<file path="src/rtl/dec_seq.sv">
// Registered N-to-2^N one-hot decoder with a scan sequencer that sweeps the
// one-hot output over an address range, holding each position for a programmable dwell.
module dec_seq #(
    parameter int unsigned N       = 3,
    parameter int unsigned DWELL_W = 4
) (
    input  logic               clk,
    input  logic               rst_n,
    input  logic               en,
    input  logic               in_valid,
    output logic               in_ready,
    input  logic               mode,
    input  logic [N-1:0]       addr,
    input  logic [N-1:0]       scan_last,
    input  logic [DWELL_W-1:0] dwell,
    input  logic               abort,
    output logic [2**N-1:0]    y,
    output logic               y_valid,
    output logic               busy,
    output logic               done
);

    localparam int unsigned W = 2**N;

    typedef enum logic [1:0] {IDLE, DIRECT, SCAN} state_e;

    state_e             state_q, state_d;
    logic [W-1:0]       y_q, y_d;
    logic               y_valid_q, y_valid_d;
    logic               busy_q, busy_d;
    logic               done_q, done_d;
    logic [N-1:0]       cursor_q, cursor_d;
    logic [N-1:0]       last_q, last_d;
    logic [DWELL_W-1:0] dwell_cfg_q, dwell_cfg_d;
    logic [DWELL_W-1:0] dwell_cnt_q, dwell_cnt_d;
    logic [N-1:0]       cursor_inc;
    logic               accept;

    function automatic logic [W-1:0] onehot(input logic [N-1:0] a);
        logic [W-1:0] r;
        r    = '0;
        r[a] = 1'b1;
        return r;
    endfunction

    assign in_ready   = en && (state_q != SCAN);
    assign accept     = in_valid && in_ready;
    assign cursor_inc = cursor_q + 1'b1;

    always_comb begin
        state_d     = state_q;
        y_d         = y_q;
        y_valid_d   = y_valid_q;
        busy_d      = busy_q;
        done_d      = 1'b0;
        cursor_d    = cursor_q;
        last_d      = last_q;
        dwell_cfg_d = dwell_cfg_q;
        dwell_cnt_d = dwell_cnt_q;
        unique case (state_q)
            IDLE, DIRECT: begin
                if (!en) begin
                    state_d   = IDLE;
                    y_d       = '0;
                    y_valid_d = 1'b0;
                end else if (accept) begin
                    y_d       = onehot(addr);
                    y_valid_d = 1'b1;
                    if (mode) begin
                        state_d     = SCAN;
                        busy_d      = 1'b1;
                        cursor_d    = addr;
                        last_d      = scan_last;
                        dwell_cfg_d = dwell;
                        dwell_cnt_d = dwell;
                    end else begin
                        state_d = DIRECT;
                    end
                end
            end
            SCAN: begin
                // Any enabled edge re-drives y from the cursor, so the first edge
                // after a pause both restores the output and consumes a dwell tick.
                if (abort) begin
                    state_d   = IDLE;
                    y_d       = '0;
                    y_valid_d = 1'b0;
                    busy_d    = 1'b0;
                end else if (!en) begin
                    y_d       = '0;
                    y_valid_d = 1'b0;
                end else if (dwell_cnt_q != '0) begin
                    dwell_cnt_d = dwell_cnt_q - 1'b1;
                    y_d         = onehot(cursor_q);
                    y_valid_d   = 1'b1;
                end else if (cursor_q != last_q) begin
                    cursor_d    = cursor_inc;
                    dwell_cnt_d = dwell_cfg_q;
                    y_d         = onehot(cursor_inc);
                    y_valid_d   = 1'b1;
                end else begin
                    state_d   = IDLE;
                    y_d       = '0;
                    y_valid_d = 1'b0;
                    busy_d    = 1'b0;
                    done_d    = 1'b1;
                end
            end
            default: begin
                state_d   = IDLE;
                y_d       = '0;
                y_valid_d = 1'b0;
                busy_d    = 1'b0;
            end
        endcase
    end

    always_ff @(posedge clk or negedge rst_n) begin
        if (!rst_n) begin
            state_q     <= IDLE;
            y_q         <= '0;
            y_valid_q   <= 1'b0;
            busy_q      <= 1'b0;
            done_q      <= 1'b0;
            cursor_q    <= '0;
            last_q      <= '0;
            dwell_cfg_q <= '0;
            dwell_cnt_q <= '0;
        end else begin
            state_q     <= state_d;
            y_q         <= y_d;
            y_valid_q   <= y_valid_d;
            busy_q      <= busy_d;
            done_q      <= done_d;
            cursor_q    <= cursor_d;
            last_q      <= last_d;
            dwell_cfg_q <= dwell_cfg_d;
            dwell_cnt_q <= dwell_cnt_d;
        end
    end

    assign y       = y_q;
    assign y_valid = y_valid_q;
    assign busy    = busy_q;
    assign done    = done_q;

endmodule

</file>
<file path="config.mk">
export PLATFORM = asap7
export DESIGN_NAME = dec_seq
export DESIGN_NICKNAME = d
export VERILOG_FILES = /design/src/rtl/dec_seq.sv
export SDC_FILE = /design/constraint.sdc
export NUM_CORES = 1
export LEC_CHECK = 0
export BUFFER_PORTS_ARGS = -buffer_cell BUFx2_ASAP7_75t_R
export CORE_UTILIZATION = 58
export CORNER = BC
export DETAILED_ROUTE_END_ITERATION = 8
export MAX_ROUTING_LAYER = M5
export PLACE_DENSITY = 0.84
export SLEW_MARGIN = 20
export SYNTH_ARGS = -nofsm -noshare
export SYNTH_HDL_FRONTEND = slang
export SYNTH_SLANG_ARGS = --single-unit
</file>
<file path="constraint.sdc">
# times in ps, capacitances in fF
create_clock -name clk -period 250 [get_ports clk]
set_input_delay 50 -clock clk [delete_from_list [all_inputs] [get_ports clk]]
set_output_delay 50 -clock clk [all_outputs]
set_load 1 [all_outputs]
</file>
# After elaboration in Yosys (flattened, before gate mapping)
# Index checks and enable logic that the tools add are counted.
# totals
regBits,27
in_bits,16
# op_classes
n_lt_le_gt_ge,6
n_mux,57
n_addsub,2
n_reduce_logical,14
eq_ne,16
# ops
operator,n
$mux 8,6
$mux 4,7
$mux 1,21
$mux 3,7
$ne 2x2->1 const B,8
$pmux 8 s2,1
$ne 3x3->1 const B,5
$mux 2,7
$lt 3x4->1 const B,3
$demux 1 s3,3
$ge 3x1->1 const B,3
$pmux 4 s2,1
$reduce_and 4->1,2
$reduce_and 8->1,1
$reduce_and 7->1,1
$pmux 3 s2,1
$reduce_and 6->1,1
$logic_and 1x1->1,5
$pmux 1 s2,2
$pmux 2 s2,1
$reduce_bool 4->1,1
$sub 4x1->4 const B,1
$add 3x1->3 const B,1
$ne 3x3->1,1
5 further kinds,5

# Logic depth before layout (Yosys ltp)
# Gate-level depths: netlist of the first run.
# logic_depth
word_depth,10
depth_mapped,7

# Worst setup path after synthesis of the first run
# OpenSTA, ideal clock, no wires.
# synth_path
path_type,input port to flip-flop
from,in en
to,reg cursor_q[2]
setup_time_ps,14.6
path_stages,7
arrival_ps,177.9
required_ps,235.4
setup_slack_ps,57.5
path_cell_list,BUFx3 > AND2x2 > AO33x2 > OA211x2 > BUFx6f > AOI21x1 > AO21x2
# synth_between
elab_chain_cells,4
word_cells_on_any_way,6
# synth_rtl
item,line,text
from (decl),9,"input logic en,"
$logic_and 1x1->1,46,assign in_ready = en && (state_q != SCAN);
$logic_and 1x1->1,47,assign accept = in_valid && in_ready;
$ne 2x2->1 (no line),-,
$reduce_and 8->1 (no line) *,-,
to (signal assigned),135,cursor_q <= cursor_d;
to (decl),32,"logic [N-1:0] cursor_q, cursor_d;"
# Every way passes the cells marked *; elsewhere a longest branch is shown, timed or not.
# A chain may end at the register's enable or synchronous reset.

# Final worst setup path of the first run
# layout_path
from,reg state_q[1]
to,out in_ready
# layout_between
elab_chain_cells,2
# layout_rtl
item,line,text
from (decl),27,"state_e state_q, state_d;"
from (signal assigned),130,state_q <= state_d;
$ne 2x2->1,46,
$logic_and 1x1->1,46,
to (decl),11,"output logic in_ready,"
# Every way passes these cells.

==> results of run 1 <==
power breakdown:
part	leakage [uW]	internal (uW)	total (uW)	switching (uW)
combinational	0.0112	117	241	124
clock	0.000174	21.6	70.1	48.6
sequential	0.00303	171	204	33.4
cell families (layout without fill, tap and decap cells):
| logic type | after synthesis | after routing | share of synthesized area, % |
|---|---|---|---|
| AO/OA/AOI/OAI | 55 | 55 | 25.00 |
| XOR/XNOR | 6 | 6 | 3.725 |
| buffers and inverters | 39 | 64 | 9.876 |
| flip-flops | 27 | 27 | 39.62 |
| other | 1 | 27 | 0.1693 |
| AND/OR/NAND/NOR | 58 | 58 | 21.61 |
stage by stage:
step           total power [uW]  hold WS, ps  worst slack (ps)
3_3_place_gp              445.5        48.25             52.71
4_1_cts                   515.3        20.89             31.80
3_5_place_dp              447.8        48.37             50.01
6_report                  515.2        19.36             30.88
2_1_floorplan             420.3        33.10             57.50
5_1_grt                   532.5        19.19             25.15
registers in the layout (all words and copies together), names as in the netlist:
register and cells:
busy 1, cursor_q 3, done 1, dwell_cfg_q 4
dwell_cnt_q 4, last_q 3, state_q 2, y 8
y_valid 1
final timing paths:
kind / to / slack [ps]
worst max-delay path: in_ready / 31
max in group asynchronous: dwell_cfg_q[2]$_DFFE_PN0P_ / 211
worst min register to register: y_valid$_DFFE_PN0P_ / 50
worst min-delay path: state_q[0]$_DFFE_PN0P_ / 19
min in group clk: last_q[0]$_DFFE_PN0P_ / 21
worst max register to register: dwell_cnt_q[2]$_DFFE_PN0P_ / 47
layer usage:
layer  GRT usage, %  vias to the layer above  wire, um
M7                -                        -         0
M6                -                        0         0
M5            2.376                        0        15
M4            1.135                       21        33
M3            16.43                      103       231
M2            18.21                      993       179
M1                -                      734         -
area by class of cell:
class	instances	share of cell area (%)
multi-input combinational	119	43.66
tie	27	3.965
tap	48	4.699
sequential	27	34.36
timing repair buffer	32	8.076
inverter	28	4.258
clock buffer	4	0.9790
cells in the final DEF (no fill, tap or decap), types with 4 or more instances in the layout:
cell type,n
AND3x1,6
OAI21x1,7
NOR2x1,9
TIEHIx1,27
AO21x1,17
AND2x2,9
INVx1,26
OA22x2,5
OR3x1,6
BUFx3,5
NAND2x1,7
AOI21x1,4
BUFx2,31
AND4x1,10
DFFASRHQNx1,27
AO32x1,4
==> impl_metrics.env, run 1 <==
export IMPL_outcome="completed"
export IMPL_synthTopCellsByCount="DFFASRHQNx1, INVx1, AO21x1"
export IMPL_final_area_um2=29.79
export IMPL_drc=0
export IMPL_hold_viol_final=0
export IMPL_initial_core_util_pct=60.03
export IMPL_numClockSinks=27
export IMPL_crit_path_end_kind="output port"
export IMPL_ys_seq_area_share_pct=39.62
export IMPL_cts_buffer_depth=2
export IMPL_multi_input_area_um2=13.01
export IMPL_fmax_mhz=4564
export IMPL_finalWirelength_um=459
export IMPL_die_y_um=8.674
export IMPL_cp_num_buf_inv=2
export IMPL_worstPathCellList="INVx3, NAND2x1, AND2x2, BUFx2"
export IMPL_rsz0062_at_grt="no"
export IMPL_first_iter_violations=51
export IMPL_startpoint="state_q[1]$_DFFE_PN0P_"
export IMPL_utilization_pct=69.21
export IMPL_die_area_um2=75.24
export IMPL_crit_path_start_kind="flip-flop"
export IMPL_wl_per_cell_um=1.611
export IMPL_yosysTopAreaCell="DFFASRHQNx1"
export IMPL_cp_num_cells=4
export IMPL_cts_root_buffer="BUFx2"
export IMPL_r2r_cells=5
export IMPL_final_min_clock_period_ps=219.1
export IMPL_dr_pass1_iters=3
export IMPL_cts_tree="done"
export IMPL_io_buffers=27
export IMPL_criticalPathCategory="reg -> out"
export IMPL_ios=28
export IMPL_cts_made_buffers=3
export IMPL_htree_num_levels=1
export IMPL_drive_above_1_share_pct=32.07
export IMPL_slew_viol_final=0
export IMPL_overflow=0
export IMPL_synth_top_area_share_pct=39.62
export IMPL_path_clk_slew_ps=33
export IMPL_skew_ps=3.727
export IMPL_via_per_inst=6.495
export IMPL_worstPathMaxFanout=8
export IMPL_postCtsHoldBufs=0
export IMPL_syn_to_final_growth_pct=15.29
export IMPL_max_stage_delay_ps=67
export IMPL_worstReg2RegStart="dwell_cnt_q[0]$_DFFE_PN0P_"
export IMPL_post_cts_setup_buffers=0
export IMPL_nets=254
export IMPL_n_antenna_cell=0
export IMPL_powerDensity_nw_per_um2=17290
export IMPL_netlist_instances=186
export IMPL_grt_use_total_pct=10.25
export IMPL_vias=1851
export IMPL_grt_pass1_vias=1716
export IMPL_relSlewSlack_pct=73.66
export IMPL_dieWidth_um=8.674
export IMPL_layoutNonFillerInstCount=285
export IMPL_final_antenna_net_count=0
export IMPL_power_leakage_uw=0.01444
export IMPL_finalSetupTns_ps=0
export IMPL_fillers=251
export IMPL_crit_required_ps=200
export IMPL_hold_path_class="in -> async"
export IMPL_vdd_drop_max_mv=4.254
export IMPL_synth_top_flop_cell="DFFASRHQNx1"
export IMPL_insertion_delay_ps=38
export IMPL_cp_top_family="flip-flops"
export IMPL_dp_hpwl_um=365
export IMPL_cap_violations=0
export IMPL_core_area_um2=43.04
export IMPL_dpl_cell_area_um2=29.50
export IMPL_synthTopCellsByArea="DFFASRHQNx1, AO21x1, INVx1, AND4x1, OAI21x1"
export IMPL_placed_cells=281
export IMPL_ys_warn_count=1
export IMPL_place_congestion=0.5696
export IMPL_synth_cell_types=42
export IMPL_finalSetupViolCount=0
export IMPL_worst_pin_slew_ps=84.29
export IMPL_ctsResizeCount=0
export IMPL_syn_avg_cell_area_um2=0.1389
export IMPL_yosysMostFrequentCell="DFFASRHQNx1"
export IMPL_rows=24
export IMPL_period_share_pct=87.65
export IMPL_cp_arrival_ps=169
export IMPL_slowest_stage="DFFASRHQNx1"
export IMPL_netlist_area_um2=25.84
export IMPL_synthArstFlopShare_pct=100.0
export IMPL_final_seq_area_um2=10.24
export IMPL_ys_ff_latch=27
export IMPL_grt_first_pass_wirelength_um=772
export IMPL_grt_max_degree=28
Power figures use the tool's default switching activity.
==> run 2: changes to the inputs <==
--- a/config.mk
+++ b/config.mk
@@ -10,7 +10,7 @@
 export CORNER = BC
 export DETAILED_ROUTE_END_ITERATION = 8
 export MAX_ROUTING_LAYER = M5
-export PLACE_DENSITY = 0.84
+export PLACE_DENSITY = 0.83
 export SLEW_MARGIN = 20
 export SYNTH_ARGS = -nofsm -noshare
 export SYNTH_HDL_FRONTEND = slang
==> constraint.sdc (replaced) <==
# times in ps, capacitances in fF
create_clock -name clk -period 250 [get_ports clk]
set_input_delay 50 -clock clk [delete_from_list [all_inputs] [get_ports clk]]
set_output_delay 50 -clock clk [all_outputs]
set_load 0.5 [all_outputs]
==> run 2 against run 1 <==
Net effect:
- critical path depth is the same
- register-to-register slack lost 3 ps
- routed wire length grew 7.6%
- largest cell class unchanged
- highest routed layer unchanged
==> impl_metrics.env, run 2 (same netlist as run 1, synthesis figures left out) <==
export IMPL_outcome="completed"
export IMPL_worst_pin_slew_ps=92.36
export IMPL_utilization_pct=69.21
export IMPL_switching_share_pct=40.03
export IMPL_rows=24
export IMPL_final_area_um2=29.79
export IMPL_dp_hpwl_um=387.9
export IMPL_grt_pass1_vias=1756
export IMPL_relSlewSlack_pct=71.14
export IMPL_die_area_um2=75.24
export IMPL_core_area_um2=43.04
export IMPL_dr_pass1_iters=4
export IMPL_first_iter_violations=26
export IMPL_final_min_clock_period_ps=225.0
export IMPL_drc=0
export IMPL_htree_num_levels=1
export IMPL_dieWidth_um=8.674
export IMPL_n_antenna_cell=0
export IMPL_finalWirelength_um=494
export IMPL_cts_root_buffer="BUFx2"
export IMPL_grt_first_pass_wirelength_um=801
export IMPL_place_congestion=0.5740
export IMPL_overflow=0
export IMPL_ctsResizeCount=0
export IMPL_final_cell_mix="BUFx2, DFFASRHQNx1, TIEHIx1, INVx1, AO21x1"
export IMPL_layoutNonFillerInstCount=285
export IMPL_period_share_pct=90.02
export IMPL_dpl_cell_area_um2=29.50
export IMPL_nets=254
export IMPL_initial_core_util_pct=60.03
export IMPL_p_clk_share_pct=13.4
export IMPL_numClockSinks=27
export IMPL_die_y_um=8.674
export IMPL_vias=1926
export IMPL_insertion_delay_ps=38
export IMPL_cts_buffer_depth=2
export IMPL_powerDensity_nw_per_um2=17310
export IMPL_via_per_inst=6.758
export IMPL_crit_path_start_kind="flip-flop"
export IMPL_largest_reg_flops=8
export IMPL_slew_viol_final=0
export IMPL_combinationalPowerShare_pct=46.6
export IMPL_grt_use_total_pct=10.75
export IMPL_p_switching_uw=206.4
export IMPL_path_clk_slew_ps=32
export IMPL_wl_per_cell_um=1.733
export IMPL_placed_cells=281
export IMPL_mostFrequentLayoutCell="BUFx2"
export IMPL_cts_tree="done"
export IMPL_vdd_drop_max_mv=3.421
export IMPL_io_buffers=27
export IMPL_hold_path_class="in -> async"
export IMPL_reg2reg_slack_ps=44
export IMPL_crit_path_end_kind="output port"
export IMPL_worstPathMaxFanout=8
export IMPL_total_power_uw=515.6
export IMPL_hold_viol_final=0
export IMPL_p_seq_share_pct=40.0
export IMPL_power_leakage_uw=0.01444
export IMPL_rsz0062_at_grt="no"
export IMPL_grt_max_degree=28
export IMPL_cp_arrival_ps=175
export IMPL_ios=28
export IMPL_fmax_mhz=4444
export IMPL_final_antenna_net_count=0
export IMPL_drive_above_1_share_pct=32.07
export IMPL_intPower_uw=309.2
export IMPL_finalSetupTns_ps=0
export IMPL_crit_required_ps=200
export IMPL_cap_violations=0
export IMPL_skew_ps=3.576
export IMPL_syn_to_final_growth_pct=15.29
export IMPL_criticalPathCategory="reg -> out"
export IMPL_cts_made_buffers=3
export IMPL_postCtsHoldBufs=0
export IMPL_post_cts_setup_buffers=0
export IMPL_finalSetupViolCount=0
## run 2: cell counts in the layout (fill, tap and decap cells not counted)
No cell type changed its count.
## run 2: metal layers
| layer | share of wire, % | GRT usage (%) | wire length [um] |
|---|---|---|---|
| M4 | 9.9 | 1.567 | 49 |
| M7 | 0 | - | 0 |
| M2 | 39 | 19.86 | 191 |
| M3 | 49 | 16.47 | 243 |
| M5 | 2.0 | 2.206 | 10 |
| M6 | 0 | - | 0 |
## run 2: final timing paths
kind | startpoint | end | cells past startpoint
worst max-delay path | state_q[1]$_DFFE_PN0P_ | in_ready | 4
worst min-delay path | rst_n | dwell_cnt_q[2]$_DFFE_PN0P_ | 1
worst max register to register | state_q[1]$_DFFE_PN0P_ | y[6]$_DFFE_PN0P_ | 5
worst min register to register | y[2]$_DFFE_PN0P_ | y[2]$_DFFE_PN0P_ | 2
max in group asynchronous | rst_n | dwell_cnt_q[0]$_DFFE_PN0P_ | 1
min in group clk | scan_last[2] | last_q[2]$_DFFE_PN0P_ | 2
## run 2: through the flow
| stage | setup WS [ps] | hold slack (ps) |
|---|---|---|
| after floorplan | 57.50 | 33.10 |
| after global placement | 52.37 | 48.40 |
| after detailed placement | 49.81 | 48.71 |
| after CTS | 25.66 | 20.62 |
| after global routing | 17.95 | 19.06 |
| final | 24.95 | 16.79 |
## run 2: power by group through the flow
stage	logic [uW]	clock network [uW]	registers, uW
4_1_cts	239	70.1	206
2_1_floorplan	217	0	202
3_5_place_dp	238	0	210
6_report	240	69.2	206
3_3_place_gp	236	0	209
5_1_grt	248	74.4	208
## run 2: final cells by class
class | instances | area (um^2)
Clock buffer | 4 | 0.2916
Fill cell | 258 | 13.25
Inverter | 28 | 1.268
Multi-Input combinational cell | 119 | 13.01
Sequential cell | 27 | 10.24
Tap cell | 48 | 1.400
Tie cell | 27 | 1.181
Timing Repair Buffer | 32 | 2.406
## run 2: worst max-delay path: stages, from the launching register on
cell and delay (ps):
DFFASRHQNx1 68, INVx3 13, NAND2x1 22, AND2x2 21, BUFx2 13
==> run 3: changes to the inputs <==
--- a/config.mk
+++ b/config.mk
@@ -6,11 +6,12 @@
 export NUM_CORES = 1
 export LEC_CHECK = 0
 export BUFFER_PORTS_ARGS = -buffer_cell BUFx2_ASAP7_75t_R
-export CORE_UTILIZATION = 58
+export CORE_UTILIZATION = 40
 export CORNER = BC
+export CTS_CLUSTER_SIZE = 16
 export DETAILED_ROUTE_END_ITERATION = 8
 export MAX_ROUTING_LAYER = M5
-export PLACE_DENSITY = 0.83
+export PLACE_DENSITY = 0.62
 export SLEW_MARGIN = 20
 export SYNTH_ARGS = -nofsm -noshare
 export SYNTH_HDL_FRONTEND = slang
==> run 3 against run 2 <==
Net effect:
- register-to-register slack is essentially flat
- utilization down 21 points
- critical path type unchanged
- cell count up 3.5%
- clock-buffer cell count did not move
- global-route usage shrank 2.4 points
==> impl_metrics.env, run 3 (same netlist as run 1, synthesis figures left out) <==
export IMPL_max_stage_delay_ps=69
export IMPL_final_min_clock_period_ps=219.3
export IMPL_layoutNonFillerInstCount=295
export IMPL_io_buffers=27
export IMPL_grt_use_total_pct=8.392
export IMPL_final_antenna_net_count=0
export IMPL_ios=28
export IMPL_final_cell_mix="BUFx2, DFFASRHQNx1, TIEHIx1, INVx1, AO21x1"
export IMPL_grt_util_m2_pct=15.03
export IMPL_die_y_um=10.04
export IMPL_holdWs_ps=18.45
export IMPL_dieWidth_um=10.04
export IMPL_rsz0062_at_grt="no"
export IMPL_htree_num_levels=1
export IMPL_crit_path_end_kind="output port"
export IMPL_fillers=343
export IMPL_hold_path_class="in -> async"
export IMPL_mostFrequentLayoutCell="BUFx2"
export IMPL_nets=254
export IMPL_insertion_delay_ps=39
export IMPL_postCtsHoldBufs=0
export IMPL_m4_usage_pct=1.551
export IMPL_initial_core_util_pct=41.29
export IMPL_cts_made_buffers=3
export IMPL_hold_viol_final=0
export IMPL_syn_to_final_growth_pct=17.04
export IMPL_finalSetupViolCount=0
export IMPL_outcome="completed"
export IMPL_ctsResizeCount=0
export IMPL_path_clk_slew_ps=34
export IMPL_largest_reg_flops=8
export IMPL_cts_root_buffer="BUFx2"
export IMPL_cap_violations=0
export IMPL_crit_required_ps=200
export IMPL_skew_ps=3.912
export IMPL_first_iter_violations=32
export IMPL_worstPathCellList="INVx3, NAND2x1, AND2x2, BUFx2"
export IMPL_dp_hpwl_um=387.4
export IMPL_criticalPathCategory="reg -> out"
export IMPL_total_power_uw=538.1
export IMPL_core_area_um2=62.58
export IMPL_cp_arrival_ps=169
export IMPL_dp_slack_ps=49.20
export IMPL_finalSetupTns_ps=0
export IMPL_relSlewSlack_pct=71.99
export IMPL_power_leakage_uw=0.01462
export IMPL_finalWirelength_um=503
export IMPL_grt_first_pass_wirelength_um=830
export IMPL_worstPathMaxFanout=8
export IMPL_vias=1899
export IMPL_vdd_drop_max_mv=3.298
export IMPL_cts_tree="done"
export IMPL_dr_pass1_iters=2
export IMPL_slowest_stage="DFFASRHQNx1"
export IMPL_top_usage_layer="M2"
export IMPL_numClockSinks=27
export IMPL_drive_above_1_share_pct=32.07
export IMPL_post_cts_setup_buffers=0
export IMPL_overflow=0
export IMPL_via_per_inst=6.437
export IMPL_fmax_mhz=4559
export IMPL_period_share_pct=87.74
export IMPL_place_congestion=0.5914
export IMPL_grt_pass1_vias=1777
export IMPL_slew_viol_final=0
export IMPL_drc=0
export IMPL_placed_cells=291
export IMPL_grt_use_m3_pct=12.45
export IMPL_cts_buffer_depth=2
export IMPL_crit_path_start_kind="flip-flop"
export IMPL_powerDensity_nw_per_um2=17800
export IMPL_die_area_um2=100.7
export IMPL_n_antenna_cell=0
export IMPL_grt_max_degree=28
export IMPL_rows=29
export IMPL_layout_setup_ws_ps=30.65
export IMPL_worst_pin_slew_ps=89.62
export IMPL_wl_per_cell_um=1.705
## run 3: worst max-delay path, delay by kind of cell, from the launching register on
kind,cells,cell delay [ps]
simple gates,2,36
flops,1,69
buf+inv,2,25
## run 3: power breakdown
| part | internal, uW | switching [uW] |
|---|---|---|
| clock | 43.9 | 50.6 |
| combinational | 117 | 121 |
| sequential | 171 | 34.8 |
## run 3: cell type report
cell class,instances,area (um^2),area share (%)
sequential,27,10.24,33.85
tie,27,1.181,3.905
timing repair buffer,32,2.406,7.956
inverter,28,1.268,4.195
multi-input combinational,119,13.01,43.01
tap,58,1.691,5.593
clock buffer,4,0.4520,1.495
## run 3: path summary, 6_finish.rpt
kind	cells past startpoint	slack, ps	end	from
setup / recovery	4	31	in_ready	state_q[1]$_DFFE_PN0P_
hold / removal	1	18	dwell_cfg_q[3]$_DFFE_PN0P_	rst_n
setup reg to reg	5	44	cursor_q[2]$_DFFE_PN0P_	state_q[1]$_DFFE_PN0P_
hold reg to reg	2	49	dwell_cfg_q[0]$_DFFE_PN0P_	dwell_cfg_q[0]$_DFFE_PN0P_
max in group asynchronous	1	210	y[2]$_DFFE_PN0P_	rst_n
min in group clk	2	20	last_q[0]$_DFFE_PN0P_	scan_last[0]
## run 3: through the flow
stage	cell area, um^2	util [%]
floorplan	26.97	-
finish	30.24	48.32
CTS	30.24	48.32
detailed placement	29.79	47.60
global route	30.24	48.32
global placement	29.79	47.60
## run 3: routing by layer
metal  vias up  wire, um
M1         734         -
M2        1050       201
M6           0         0
M3          93       243
M7           -         0
M5           0        20
M4          22        38
